File: config.mk
export PLATFORM = ihp-sg13g2
export DESIGN_NAME = mux_y_deserializer_flat
export DESIGN_NICKNAME = d
export VERILOG_FILES = /design/src/rtl/mux_y_if.sv /design/src/rtl/mux_y_deserializer.sv /design/src/flat_wrapper.sv
export SDC_FILE = /design/constraint.sdc
export NUM_CORES = 1
export LEC_CHECK = 0
export BUFFER_PORTS_ARGS = -buffer_cell sg13g2_buf_2
export CAP_MARGIN = 20
export CORE_ASPECT_RATIO = 0.6
export CORE_MARGIN = 30
export CORE_UTILIZATION = 39
export CTS_CLUSTER_SIZE = 7
export DETAILED_ROUTE_END_ITERATION = 8
export GPL_TIMING_DRIVEN = 0
export PLACE_DENSITY = 0.64
export SETUP_SLACK_MARGIN = 0.5
export SKIP_LAST_GASP = 1
export SLEW_MARGIN = 20
export SYNTH_ARGS = -nofsm -noshare
export SYNTH_HDL_FRONTEND = slang
export SYNTH_SLANG_ARGS = --single-unit
export TNS_END_PERCENT = 1
File: constraint.sdc
create_clock -name clk -period 1.34 [get_ports clk]
set_clock_uncertainty 0.15 [all_clocks]
set_input_delay 0.268 -clock clk [delete_from_list [all_inputs] [get_ports clk]]
set_output_delay 0.268 -clock clk [all_outputs]
set_load 0.02 [all_outputs]
File: src/rtl/mux_y_if.sv
// mux_y_if: capture-stage bus between the y sampler and its word consumer
interface mux_y_if #(
    parameter int WIDTH = 8,
    parameter int CNT_W = 16
);
    logic             y_in;
    logic             sample_en;
    logic             clear;
    logic             word_ready;
    logic [WIDTH-1:0] word_data;
    logic             word_valid;
    logic             overrun;
    logic [CNT_W-1:0] edge_count;
    modport master (
        output y_in, sample_en, clear, word_ready,
        input  word_data, word_valid, overrun, edge_count
    );
    modport slave (
        input  y_in, sample_en, clear, word_ready,
        output word_data, word_valid, overrun, edge_count
    );
endinterface

File: src/rtl/mux_y_deserializer.sv
// mux_y_deserializer: samples mux y LSB-first into words behind a one-entry valid/ready holder
module mux_y_deserializer #(
    parameter int WIDTH = 8,
    parameter int CNT_W = 16
) (
    input logic   clk,
    input logic   rst_n,
    mux_y_if.slave bus
);
    localparam int BW = $clog2(WIDTH);
    typedef enum logic {EMPTY, FULL} state_t;
    state_t           state_q, state_d;
    logic [WIDTH-1:0] shift_q, shift_d, data_q, data_d, new_word;
    logic [BW-1:0]    cnt_q, cnt_d;
    logic [CNT_W-1:0] edge_q, edge_d;
    logic             ovr_q, ovr_d, prev_y_q, prev_y_d, prev_vld_q, prev_vld_d;
    logic             complete;
    always_comb begin
        new_word   = {bus.y_in, shift_q[WIDTH-1:1]};
        complete   = bus.sample_en && (cnt_q == BW'(WIDTH - 1));
        shift_d    = bus.sample_en ? new_word : shift_q;
        cnt_d      = bus.sample_en ? (complete ? '0 : cnt_q + 1'b1) : cnt_q;
        prev_y_d   = bus.sample_en ? bus.y_in : prev_y_q;
        prev_vld_d = prev_vld_q | bus.sample_en;
        edge_d     = (bus.sample_en && prev_vld_q && bus.y_in != prev_y_q && edge_q != '1)
                     ? edge_q + 1'b1 : edge_q;
        state_d    = state_q;
        data_d     = data_q;
        ovr_d      = ovr_q;
        if (state_q == EMPTY) begin
            state_d = complete ? FULL : EMPTY;
            data_d  = complete ? new_word : data_q;
        end else if (complete) begin
            // a full holder only takes the new word if the old one leaves this cycle
            data_d = bus.word_ready ? new_word : data_q;
            ovr_d  = ovr_q | !bus.word_ready;
        end else begin
            state_d = bus.word_ready ? EMPTY : FULL;
        end
    end
    always_ff @(posedge clk or negedge rst_n) begin
        if (!rst_n) begin
            state_q    <= EMPTY;
            shift_q    <= '0;
            cnt_q      <= '0;
            data_q     <= '0;
            ovr_q      <= 1'b0;
            edge_q     <= '0;
            prev_y_q   <= 1'b0;
            prev_vld_q <= 1'b0;
        end else if (bus.clear) begin
            state_q    <= EMPTY;
            shift_q    <= '0;
            cnt_q      <= '0;
            data_q     <= '0;
            ovr_q      <= 1'b0;
            edge_q     <= '0;
            prev_y_q   <= 1'b0;
            prev_vld_q <= 1'b0;
        end else begin
            state_q    <= state_d;
            shift_q    <= shift_d;
            cnt_q      <= cnt_d;
            data_q     <= data_d;
            ovr_q      <= ovr_d;
            edge_q     <= edge_d;
            prev_y_q   <= prev_y_d;
            prev_vld_q <= prev_vld_d;
        end
    end
    assign bus.word_data  = data_q;
    assign bus.word_valid = (state_q == FULL);
    assign bus.overrun    = ovr_q;
    assign bus.edge_count = edge_q;
endmodule
File: src/flat_wrapper.sv
// flat-port wrapper written by rule: the top's interface ports become plain ports
module mux_y_deserializer_flat 
#(
    parameter int WIDTH = 8,
    parameter int CNT_W = 16
)
  (clk, rst_n, bus_y_in, bus_sample_en, bus_clear, bus_word_ready, bus_word_data, bus_word_valid, bus_overrun, bus_edge_count);
  mux_y_if #(.WIDTH(WIDTH), .CNT_W(CNT_W)) bus_i ();
  input logic clk;
  input logic rst_n;
  input wire logic [$bits(bus_i.y_in)-1:0] bus_y_in;
  input wire logic [$bits(bus_i.sample_en)-1:0] bus_sample_en;
  input wire logic [$bits(bus_i.clear)-1:0] bus_clear;
  input wire logic [$bits(bus_i.word_ready)-1:0] bus_word_ready;
  output wire logic [$bits(bus_i.word_data)-1:0] bus_word_data;
  output wire logic [$bits(bus_i.word_valid)-1:0] bus_word_valid;
  output wire logic [$bits(bus_i.overrun)-1:0] bus_overrun;
  output wire logic [$bits(bus_i.edge_count)-1:0] bus_edge_count;
  assign bus_i.y_in = bus_y_in;
  assign bus_i.sample_en = bus_sample_en;
  assign bus_i.clear = bus_clear;
  assign bus_i.word_ready = bus_word_ready;
  assign bus_word_data = bus_i.word_data;
  assign bus_word_valid = bus_i.word_valid;
  assign bus_overrun = bus_i.overrun;
  assign bus_edge_count = bus_i.edge_count;
  mux_y_deserializer #(.WIDTH(WIDTH), .CNT_W(CNT_W)) u_core (.clk(clk), .rst_n(rst_n), .bus(bus_i));
endmodule
# After elaboration in Yosys (flattened, before gate mapping)
# Index checks and enable logic that the tools add are counted.
[totals]
word_cells = 50
inputBits = 6
latch_bits = 0
mem_bits_rw = 0
rom_bits = 0
out_inout_bits = 26
regBits = 39
n_memories = 0
[classes]
addsub = 2
mux = 23
n_reduce_logical = 11
div = 0
multipliers = 0
shift = 0
n_eq_ne = 4
n_lt_le_gt_ge = 0
bitwise = 2
[op_table]
columns = ["cell", "n"]
rows = [
  ["2-to-1 mux 8 bit", 7],
  ["2-to-1 mux 16 bit", 2],
  ["adder 16 x 1 -> 16 bit (second input constant)", 1],
  ["inequality test 16 bit (second input constant)", 1],
  ["2-to-1 mux 1 bit", 11],
  ["2-to-1 mux 3 bit", 3],
  ["nonzero test 2 bit", 4],
  ["logical AND 1 bit", 4],
  ["AND reduction 2 bit", 2],
  ["adder 3 x 1 -> 3 bit (second input constant)", 1],
  ["equality test 3 bit (second input constant)", 1],
  ["inequality test 3 bit (second input constant)", 1],
  ["bitwise OR 1 bit", 2],
  ["zero test 1 bit", 1],
  ["inequality test 1 bit", 1],
]

# Longest topological paths before layout
# Gate-level depths: netlist (run 1).
[depth]
word_depth = 5
depth_mapped = 5
ltp_nobuf = 4

# Worst setup path before layout (run 1)
# Ideal clock, no wire load.
[synth_path]
kind = "register -> register"
start = "reg u_core.edge_q[0] (netlist: u_core.bus.edge_count[0])"
end = "reg u_core.edge_q[13] (netlist: u_core.bus.edge_count[13])"
arrival_time_ns = 1.093
required_ns = 1.052
synth_period_minus_slack_ns = 1.381
stages_incl_launch_ff = 6
slack_ns = -0.041
setup_time_ns = 0.138
path_buffers = 1
path_cell_list = "dfrbpq_1 -> nand4_1 -> nor4_2 -> buf_8 -> nand4_1 -> a221oi_1"
[synth_between]
elab_chain_cells = 3
elab_cells_between_ends = 6
[synth_rtl]
columns = ["element", "line_no", "source"]
rows = [
  ["from (decl)", "mux_y_deserializer.sv:15", "logic [CNT_W-1:0] edge_q, edge_d;"],
  ["from (signal assigned)", "mux_y_deserializer.sv:66", "edge_q <= edge_d;"],
  ["adder 16 x 1 -> 16 bit or inequality test 16 bit (tied branches)", "mux_y_deserializer.sv:26, mux_y_deserializer.sv:25", ""],
  ["2-to-1 mux 16 bit or logical AND 1 bit (tied branches)", "mux_y_deserializer.sv:26, mux_y_deserializer.sv:25", ""],
  ["2-to-1 mux 16 bit or nonzero test 2 bit (tied branches)", "n/a", ""],
]
# Parallel ways exist; a longest one is shown, timed or not. The select of a mux whose other input is x is not followed.
# A chain may end at the register's enable or synchronous reset.

# Worst setup path after layout (run 1)
[layout_path]
start = "reg u_core.edge_q[1] (netlist: u_core.bus.edge_count[1])"
end = "reg u_core.edge_q[12] (netlist: u_core.bus.edge_count[12])"
# The elaborated chain is that of the path after synthesis.

==> results of run 1 <==
==> worst min-delay path by stage <==
stage | slack [ns] | start | end
floorplan | 0.13 | u_core.shift_q[1] | u_core.bus.word_data[0]
detailed placement | 0.13 | u_core.bus.word_data[2] | u_core.bus.word_data[2]
global placement | 0.12 | u_core.bus.word_data[3] | u_core.bus.word_data[3]
global route | 0.13 | bus_y_in | u_core.shift_q[7]
finish | 0.12 | bus_y_in | u_core.shift_q[7]
CTS | 0.11 | bus_y_in | u_core.shift_q[7]
==> logic make-up (layout without fill, tap and decap cells) <==
| group | Yosys count | in the layout | share of synthesized area [%] |
|---|---|---|---|
| simple gates | 82 | 82 | 23.3 |
| flops | 37 | 37 | 56.7 |
| mux | 2 | 2 | 1.13 |
| xor+xnor | 5 | 5 | 2.27 |
| compound gates | 41 | 41 | 12.4 |
| buf+inv | 19 | 97 | 4.31 |
==> flip-flops by register name (all words and copies together), names as in the netlist <==
name                   flops
u_core.shift_q             7
u_core.bus.word_data       8
u_core.bus.edge_count     16
u_core.bus.word_valid      1
u_core.cnt_q               3
u_core.bus.overrun         1
u_core.prev_vld_q          1
==> critical path: cells and delay by family, from the launching register on <==
family                 cells  cell delay [ns]
buffers and inverters      1             0.13
flip-flops                 1             0.20
multiplexers               1             0.17
AND/OR/NAND/NOR            3             0.63
==> layout make-up <==
class                   count  area [sq um]
fillers                   478          3980
flip-flops and latches     37          1820
multi-input cells         130          1280
repair buffers             62           533
clock buffers              13           160
plain buffers               9          83.5
inverters                  10          54.4
clock inverters             3          16.3
==> per-layer routing <==
metal | vias up | share of wire, % | track usage [%]
Metal4 | 0 | 2.8 | 0
Metal1 | 830 | - | -
Metal5 | - | 0 | 0
Metal2 | 732 | 47 | 8.84
Metal3 | 43 | 50 | 7.76
==> stage by stage <==
stage	hold slack [ns]	std cells	util [%]	power [mW]
after floorplan	0.128	186	-	1.58
after global placement	0.122	216	43.8	1.62
after detailed placement	0.127	231	45.2	1.63
after CTS	0.114	257	48.8	2.18
after global routing	0.128	264	49.8	2.23
final	0.124	264	49.8	2.17
==> cells in the final DEF (no fill, tap or decap), drive strengths merged, types with 5 or more instances in the layout <==
cell,synthesis,routed
o21ai,13,13
nor4,5,5
dfrbpq,37,37
inv,10,13
nand3,7,7
nand2b,8,8
nand4,6,6
nand2,29,29
nor2,9,9
nor3,5,5
buf,9,84
a21oi,23,23
and4,5,5
==> timing repair <==
item / CTS / global route
endpoints found under the setup margin: 87 / 87
pin swaps: 7 / 6
setup buffers: 10 / 7
gates resized for setup: 6 / 5
==> power by group through the flow <==
stage               Sequential (mW)  Combinational [mW]  Clock [mW]
finish                         1.52              0.0921       0.553
global route                   1.52               0.103       0.605
CTS                            1.52              0.0930       0.564
detailed placement             1.54              0.0896           0
global placement               1.54              0.0786           0
floorplan                      1.54              0.0383           0
==> report_table.html, run 1 <==
<table>
<tr><th>Metric</th><th>Value</th></tr>
<tr><th colspan="2">Yosys</th></tr>
<tr><td>Top cell type by total area after synthesis</td><td>sg13g2_dfrbpq_1</td></tr>
<tr><td>Mapped Cells</td><td>186</td></tr>
<tr><td>Cell types with the largest area share after synthesis</td><td>sg13g2_dfrbpq_1 57%, sg13g2_nand2_1 6.6%, sg13g2_a21oi_1 6.5%, sg13g2_o21ai_1 3.7%, sg13g2_and4_1 2.3%</td></tr>
<tr><td>Area share of the leading cell type in the synthesized netlist</td><td>56.7%</td></tr>
<tr><td>Warnings from Yosys</td><td>1</td></tr>
<tr><td>Sequential-to-total area share from yosys stat</td><td>56.7%</td></tr>
<tr><td>Flip-flop and latch count after synthesis</td><td>37</td></tr>
<tr><td>Count leader, synth</td><td>sg13g2_dfrbpq_1</td></tr>
<tr><td>Post-synth top cells</td><td>37 x sg13g2_dfrbpq_1, 29 x sg13g2_nand2_1, 23 x sg13g2_a21oi_1, 13 x sg13g2_o21ai_1, 10 x sg13g2_inv_1</td></tr>
<tr><td>Primary FF master, synth</td><td>sg13g2_dfrbpq_1</td></tr>
<tr><td>Post-Synthesis Net Count</td><td>192</td></tr>
<tr><td>Total standard cell area after synthesis</td><td>3200 sq um</td></tr>
<tr><td>Mean instance size in the synthesized netlist</td><td>17.2 sq um</td></tr>
<tr><td>Number of unique standard cell types used by synthesis</td><td>24</td></tr>
<tr><th colspan="2">Global route</th></tr>
<tr><td>Largest net degree at the start of global routing</td><td>9</td></tr>
<tr><td>Initial antenna violation count</td><td>0</td></tr>
<tr><td>Aggregate global-route resource usage</td><td>4.13%</td></tr>
<tr><td>First-pass GRT wire length</td><td>10700 um</td></tr>
<tr><td>Number of global-route vias before repair</td><td>1687</td></tr>
<tr><td>Overall overflow remaining after global route</td><td>0</td></tr>
<tr><th colspan="2">Power</th></tr>
<tr><td>Switching Share</td><td>15.6%</td></tr>
<tr><td>Register share of total power</td><td>70.2%</td></tr>
<tr><td>Internal portion of total power</td><td>1.83 mW</td></tr>
<tr><td>Peak supply drop</td><td>6.73 mV</td></tr>
<tr><td>Leakage</td><td>264 nW</td></tr>
<tr><td>Switching Power</td><td>338 uW</td></tr>
<tr><td>Fraction of power consumed by the clock network</td><td>25.5%</td></tr>
<tr><td>Combinational share of power</td><td>4.3%</td></tr>
<tr><td>Pwr dens</td><td>548 nW/um^2</td></tr>
<tr><th colspan="2">Finish</th></tr>
<tr><td>Final non-filler cell area</td><td>3950 sq um</td></tr>
<tr><td>Area added between synthesis and finish</td><td>23.5%</td></tr>
<tr><td>Antenna fix cells</td><td>0</td></tr>
<tr><td>Fraction of layout cells with a size suffix above 1</td><td>21.6%</td></tr>
<tr><td>Final Net Count</td><td>265</td></tr>
<tr><th colspan="2">Clocking</th></tr>
<tr><td>Count of H-tree levels built during CTS</td><td>3</td></tr>
<tr><td>Sinks on the clock net</td><td>37</td></tr>
<tr><td>Clock transition at the register clock pins on the worst setup and hold paths after CTS</td><td>0.04 ns</td></tr>
<tr><td>Number of buffers created by CTS</td><td>9</td></tr>
<tr><td>Clock latency on the worst-skew pair</td><td>0.23 ns</td></tr>
<tr><td>Number of buffers added to fix hold violations after cts</td><td>0</td></tr>
<tr><td>Root cell of the clock tree</td><td>sg13g2_buf_4</td></tr>
<tr><td>CTS tree</td><td>done</td></tr>
<tr><td>Number of buffers between clock root and the deepest sink</td><td>2</td></tr>
<tr><th colspan="2">Critical path</th></tr>
<tr><td>Kind of capture point of the worst setup path</td><td>flop</td></tr>
<tr><td>Startpoint-to-endpoint class of the critical path</td><td>flop to flop</td></tr>
<tr><td>Crit-path max FO</td><td>4</td></tr>
<tr><td>Reg2Reg Setup Slack</td><td>-0.05 ns</td></tr>
<tr><td>Crit path launch type</td><td>flop</td></tr>
<tr><td>Cell breakdown of the critical path</td><td>nand4_1, nor4_2, buf_2, and4_1, mux2_1</td></tr>
<tr><td>Critical path destination</td><td>u_core.bus.edge_count[12]</td></tr>
<tr><td>Arrival time of data at the critical path endpoint</td><td>1.35 ns</td></tr>
<tr><td>Reg2reg start</td><td>u_core.bus.edge_count[1]</td></tr>
<tr><td>Worst setup path startpoint</td><td>u_core.bus.edge_count[1]</td></tr>
<tr><td>Worst-path cell with the longest stage delay</td><td>sg13g2_nor4_2</td></tr>
<tr><td>Reg2reg end</td><td>u_core.bus.edge_count[12]</td></tr>
<tr><td>Worst reg-to-reg path cell count</td><td>5</td></tr>
<tr><td>Stage delay of the slowest cell on the critical path</td><td>0.23 ns</td></tr>
<tr><td>Req. time, crit path</td><td>1.30 ns</td></tr>
<tr><th colspan="2">Route</th></tr>
<tr><td>Final wirelength</td><td>7000 um</td></tr>
<tr><td>Length of routed wiring on Metal2</td><td>3270 um</td></tr>
<tr><td>1st-pass router iterations</td><td>4</td></tr>
<tr><td>Post-detailed-route DRC marker count</td><td>0</td></tr>
<tr><td>Routed length per instance</td><td>26.5 um</td></tr>
<tr><td>Routed vias</td><td>1605</td></tr>
<tr><td>Metal4 routed WL</td><td>198 um</td></tr>
<tr><td>Metal3 WL post-DR</td><td>3530 um</td></tr>
<tr><td>Post-detailed-route count of antenna-violating nets</td><td>0</td></tr>
<tr><td>Initial drt markers</td><td>56</td></tr>
<tr><td>Via/cell ratio</td><td>6.08</td></tr>
<tr><th colspan="2">Floorplanning</th></tr>
<tr><td>Top-level I/O count</td><td>32</td></tr>
<tr><td>Die area</td><td>23000 sq um</td></tr>
<tr><td>TAP cells</td><td>0</td></tr>
<tr><td>Std-Cell Core Area</td><td>7940 sq um</td></tr>
<tr><td>Horiz. Die Dim</td><td>177 um</td></tr>
<tr><td>Height of the die</td><td>130 um</td></tr>
<tr><td>Starting density of the core</td><td>40.3%</td></tr>
<tr><td>Rows</td><td>18</td></tr>
<tr><th colspan="2">Place</th></tr>
<tr><td>Post-Place Cell Area</td><td>3590 sq um</td></tr>
<tr><td>DPL Wire Length</td><td>5280 um</td></tr>
<tr><td>Final RePlAce weighted congestion</td><td>0.483</td></tr>
<tr><td>Worst Setup Slack post-DPL</td><td>-0.305 ns</td></tr>
<tr><td>Port-buffer cells</td><td>30</td></tr>
<tr><th colspan="2">Timing</th></tr>
<tr><td>Pins over their slew limit</td><td>0</td></tr>
<tr><td>Measured slew at the worst slew-check pin</td><td>0.245 ns</td></tr>
<tr><td>Achievable frequency</td><td>0.719 GHz</td></tr>
<tr><td>TNS Setup</td><td>-0.124 ns</td></tr>
<tr><td>Final clock period utilization by the worst path</td><td>104%</td></tr>
<tr><td>Number of endpoints with negative hold slack in the final report</td><td>0</td></tr>
<tr><td>Pins over their fanout limit</td><td>0</td></tr>
<tr><td>Post-route worst setup slack</td><td>-0.0513 ns</td></tr>
<tr><td>Max transition margin</td><td>90.2%</td></tr>
<tr><td>Total setup violations reported at the end of the flow</td><td>7</td></tr>
<tr><td>Final critical path time including I/O delays and setup</td><td>1.39 ns</td></tr>
<tr><td>RSZ-0062 raised after global routing</td><td>true</td></tr>
<tr><th colspan="2">Run status</th></tr>
<tr><td>Failing checks</td><td>setup timing</td></tr>
<tr><td>Outcome</td><td>complete, but fails checks</td></tr>
<tr><th colspan="2">Worst hold path</th></tr>
<tr><td>Min-Delay Path Depth</td><td>3</td></tr>
<tr><td>Tightest Hold Check Type</td><td>input port to flop</td></tr>
<tr><th colspan="2">Flow run</th></tr>
<tr><td>Number of maximum-capacitance constraint violations</td><td>0</td></tr>
</table>
(Power assumes the default switching activity.)
==> run 2, diff against run 1 <==
--- a/config.mk
+++ b/config.mk
@@ -12,7 +12,6 @@
 export CORE_UTILIZATION = 39
 export CTS_CLUSTER_SIZE = 7
 export DETAILED_ROUTE_END_ITERATION = 8
-export GPL_TIMING_DRIVEN = 0
 export PLACE_DENSITY = 0.64
 export SETUP_SLACK_MARGIN = 0.5
 export SKIP_LAST_GASP = 1
==> run 2 against run 1 <==
Net effect:
- the run now ends clean
- power decreased by 0.12%
- maximum frequency is 12% higher
- first-iteration DRC count increased by 1.8%
- register-to-register slack better by 0.15 ns
- clock power is 0.9% lower
- routed wire length fell by 9.0%
- final area is 1.2% lower
- core utilization fell by 0.59 points
- combinational power up 2%
- die area unchanged
- worst hold slack lost 0.020 ns
- critical endpoint is now u_core.bus.edge_count[14]
- largest power group unchanged
==> report_table.html, run 2 (synthesis results as in run 1) <==
<table>
<tr><th>Metric</th><th>Value</th></tr>
<tr><th colspan="2">Run status</th></tr>
<tr><td>Outcome</td><td>completed</td></tr>
<tr><th colspan="2">Clocking</th></tr>
<tr><td>Number of buffers created by CTS</td><td>9 (unchanged)</td></tr>
<tr><td>Clock transition at the register clock pins on the worst setup and hold paths after CTS</td><td>0.04 ns (about the same)</td></tr>
<tr><td>Root cell of the clock tree</td><td>sg13g2_buf_4</td></tr>
<tr><td>Number of buffers between clock root and the deepest sink</td><td>2 (unchanged)</td></tr>
<tr><td>Count of H-tree levels built during CTS</td><td>3 (unchanged)</td></tr>
<tr><td>CTS tree</td><td>done</td></tr>
<tr><td>Clock latency on the worst-skew pair</td><td>0.23 ns (about the same)</td></tr>
<tr><td>Sinks on the clock net</td><td>37 (unchanged)</td></tr>
<tr><th colspan="2">Floorplanning</th></tr>
<tr><td>Std-Cell Core Area</td><td>7940 sq um (unchanged)</td></tr>
<tr><td>Starting density of the core</td><td>40.3% (unchanged)</td></tr>
<tr><td>Top-level I/O count</td><td>32 (unchanged)</td></tr>
<tr><td>Die area</td><td>23000 sq um (unchanged)</td></tr>
<tr><td>Height of the die</td><td>130 um (unchanged)</td></tr>
<tr><td>Rows</td><td>18 (unchanged)</td></tr>
<tr><td>TAP cells</td><td>0 (unchanged)</td></tr>
<tr><td>Horiz. Die Dim</td><td>177 um (unchanged)</td></tr>
<tr><th colspan="2">Critical path</th></tr>
<tr><td>Crit-path max FO</td><td>5 (+1)</td></tr>
<tr><td>Worst-path cell with the longest stage delay</td><td>sg13g2_nor4_2</td></tr>
<tr><td>Total stage count of the critical path</td><td>5 (unchanged)</td></tr>
<tr><td>CP most frequent cell</td><td>sg13g2_nand3_1</td></tr>
<tr><td>Buf/Inv on CP</td><td>1 (unchanged)</td></tr>
<tr><td>Worst reg-to-reg path cell count</td><td>5 (unchanged)</td></tr>
<tr><td>Cell breakdown of the critical path</td><td>nand3_1, nor4_2, buf_2, nand3_1, a221oi_1</td></tr>
<tr><td>Stage delay of the slowest cell on the critical path</td><td>0.21 ns (-0.02 ns)</td></tr>
<tr><td>Cell class contributing the biggest share of worst-path delay</td><td>simple AND/OR/NAND/NOR gates</td></tr>
<tr><td>Req. time, crit path</td><td>1.28 ns (-0.02 ns)</td></tr>
<tr><td>Reg2Reg Setup Slack</td><td>0.1 ns (+0.15 ns)</td></tr>
<tr><td>Crit path launch type</td><td>flop</td></tr>
<tr><td>Kind of capture point of the worst setup path</td><td>flop</td></tr>
<tr><td>Startpoint-to-endpoint class of the critical path</td><td>flop to flop</td></tr>
<tr><td>Arrival time of data at the critical path endpoint</td><td>1.18 ns (-0.17 ns)</td></tr>
<tr><th colspan="2">Place</th></tr>
<tr><td>Post-Place Cell Area</td><td>3690 sq um (+2.9%)</td></tr>
<tr><td>Port-buffer cells</td><td>31 (+3.3%)</td></tr>
<tr><td>DPL Wire Length</td><td>5040 um (-4.5%)</td></tr>
<tr><td>Final RePlAce weighted congestion</td><td>0.483 (about the same)</td></tr>
<tr><td>Worst Setup Slack post-DPL</td><td>0.00270 ns (+0.308 ns)</td></tr>
<tr><td>Number of placed instances, taps included</td><td>242 (+4.8%)</td></tr>
<tr><th colspan="2">Route</th></tr>
<tr><td>1st-pass router iterations</td><td>3 (-1)</td></tr>
<tr><td>Post-detailed-route DRC marker count</td><td>0 (unchanged)</td></tr>
<tr><td>Via/cell ratio</td><td>5.79 (-4.8%)</td></tr>
<tr><td>Length of routed wiring on Metal2</td><td>3070 um (-6.2%)</td></tr>
<tr><td>Final wirelength</td><td>6370 um (-9.0%)</td></tr>
<tr><td>Metal3 WL post-DR</td><td>3290 um (-6.9%)</td></tr>
<tr><td>Post-detailed-route count of antenna-violating nets</td><td>0 (unchanged)</td></tr>
<tr><td>Routed length per instance</td><td>24.3 um (-8.3%)</td></tr>
<tr><td>Initial drt markers</td><td>57 (+1.8%)</td></tr>
<tr><td>Metal4 routed WL</td><td>16 um (-92%)</td></tr>
<tr><td>Routed vias</td><td>1516 (-5.5%)</td></tr>
<tr><td>Highest layer used for signal routing</td><td>Metal4</td></tr>
<tr><th colspan="2">Finish</th></tr>
<tr><td>Multi-input gate area</td><td>1250 sq um (-2.5%)</td></tr>
<tr><td>Post-Layout Cell Count</td><td>262 (-0.76%)</td></tr>
<tr><td>Final non-filler cell area</td><td>3900 sq um (-1.2%)</td></tr>
<tr><td>Area added between synthesis and finish</td><td>22.1%</td></tr>
<tr><td>Final core occ</td><td>49.2% (-0.59 points)</td></tr>
<tr><td>Antenna fix cells</td><td>0 (unchanged)</td></tr>
<tr><td>Flip-flop and latch area</td><td>1820 sq um (-0.20%)</td></tr>
<tr><td>Filler Cell Count</td><td>465 (-2.7%)</td></tr>
<tr><td>Most frequent cells in the layout</td><td>40 x sg13g2_buf_2, 33 x sg13g2_dfrbpq_1, 31 x sg13g2_buf_1</td></tr>
<tr><td>Final Net Count</td><td>263 (-0.75%)</td></tr>
<tr><td>Most common cell after layout, fill and taps aside</td><td>sg13g2_buf_2</td></tr>
<tr><td>Max FFs per register</td><td>16 (unchanged)</td></tr>
<tr><td>Fraction of layout cells with a size suffix above 1</td><td>21.4% (-0.22 points)</td></tr>
<tr><th colspan="2">Timing</th></tr>
<tr><td>Final clock period utilization by the worst path</td><td>92.8% (-11 points)</td></tr>
<tr><td>Final critical path time including I/O delays and setup</td><td>1.24 ns (-0.147 ns)</td></tr>
<tr><td>Worst hold-check slack</td><td>0.104 ns (-0.0200 ns)</td></tr>
<tr><td>Post-route worst setup slack</td><td>0.0960 ns (+0.147 ns)</td></tr>
<tr><td>Pins over their slew limit</td><td>0 (unchanged)</td></tr>
<tr><td>Pins over their fanout limit</td><td>0 (unchanged)</td></tr>
<tr><td>Max transition margin</td><td>92.3% (+2.1 points)</td></tr>
<tr><td>Total setup violations reported at the end of the flow</td><td>0 (-7)</td></tr>
<tr><td>Measured slew at the worst slew-check pin</td><td>0.193 ns (-0.0520 ns)</td></tr>
<tr><td>RSZ-0062 raised after global routing</td><td>true</td></tr>
<tr><td>TNS Setup</td><td>0 ns (+0.124 ns)</td></tr>
<tr><td>Achievable frequency</td><td>0.804 GHz (+12%)</td></tr>
<tr><td>Number of endpoints with negative hold slack in the final report</td><td>0 (unchanged)</td></tr>
<tr><th colspan="2">Global route</th></tr>
<tr><td>Overall overflow remaining after global route</td><td>0 (unchanged)</td></tr>
<tr><td>Aggregate global-route resource usage</td><td>3.89% (-0.24 points)</td></tr>
<tr><td>First-pass GRT wire length</td><td>10000 um (-5.8%)</td></tr>
<tr><td>Largest net degree at the start of global routing</td><td>9 (unchanged)</td></tr>
<tr><td>Number of global-route vias before repair</td><td>1619 (-4.0%)</td></tr>
<tr><td>Initial antenna violation count</td><td>0 (unchanged)</td></tr>
<tr><th colspan="2">Worst hold path</th></tr>
<tr><td>Min-Delay Path Depth</td><td>3 (unchanged)</td></tr>
<tr><td>Tightest Hold Check Type</td><td>input port to flop</td></tr>
<tr><th colspan="2">Power</th></tr>
<tr><td>Peak supply drop</td><td>6.71 mV (-0.19%)</td></tr>
<tr><td>Pwr dens</td><td>554 nW/um^2 (+1.1%)</td></tr>
<tr><td>Leakage</td><td>270 nW (+2.3%)</td></tr>
<tr><td>Power after layout</td><td>2.16 mW (-0.12%)</td></tr>
<tr><th colspan="2">Flow run</th></tr>
<tr><td>Number of maximum-capacitance constraint violations</td><td>0 (unchanged)</td></tr>
</table>
==> run 2: cell count changes in the layout (fill, tap and decap cells not counted), sizes merged <==
cell / previous run / this run
buf: 84 / 82
==> run 2: worst min-delay path: stages <==
cell            delay, ns
sg13g2_buf_2         0.07
sg13g2_nand2_1       0.05
sg13g2_o21ai_1       0.05
==> run 2: final cells by class <==
cell class	count	share of cell area, %
Clock inverter	3	0.418
Timing Repair Buffer	69	15.5
Multi-Input combinational cell	130	32.0
Sequential cell	37	46.6
Clock buffer	13	4.09
Inverter	10	1.39
==> run 2: worst paths after layout <==
check | from | end
max in group asynchronous | rst_n | u_core.bus.word_data[5]
setup reg to reg | u_core.bus.edge_count[6] | u_core.bus.edge_count[14]
min in group asynchronous | rst_n | u_core.bus.edge_count[15]
setup / recovery | u_core.bus.edge_count[6] | u_core.bus.edge_count[14]
hold / removal | bus_y_in | u_core.bus.word_data[7]
hold reg to reg | u_core.bus.word_data[2] | u_core.bus.word_data[2]
==> run 2: where the power goes <==
group / switching [mW] / internal [mW]
combinational: 0.0572 / 0.0369
sequential: 0.0102 / 1.51
clock: 0.262 / 0.286
total: 0.330 / 1.83
==> run 2: timing repair <==
item                                   4_1_cts  5_1_grt
hold buffers                                 0        0
endpoints found under the hold margin        0        0
setup buffers                                4        0
resized for setup                            4        0
setup endpoints to repair                   56       56
gates cloned                                 0        0
pin swaps                                    9        0
==> run 2: layer usage <==
layer   vias to the layer above  global-route usage (%)
Metal1                      826                       -
Metal3                        6                    7.21
Metal2                      684                    8.44
Metal4                        0                       0
Metal5                        -                       0
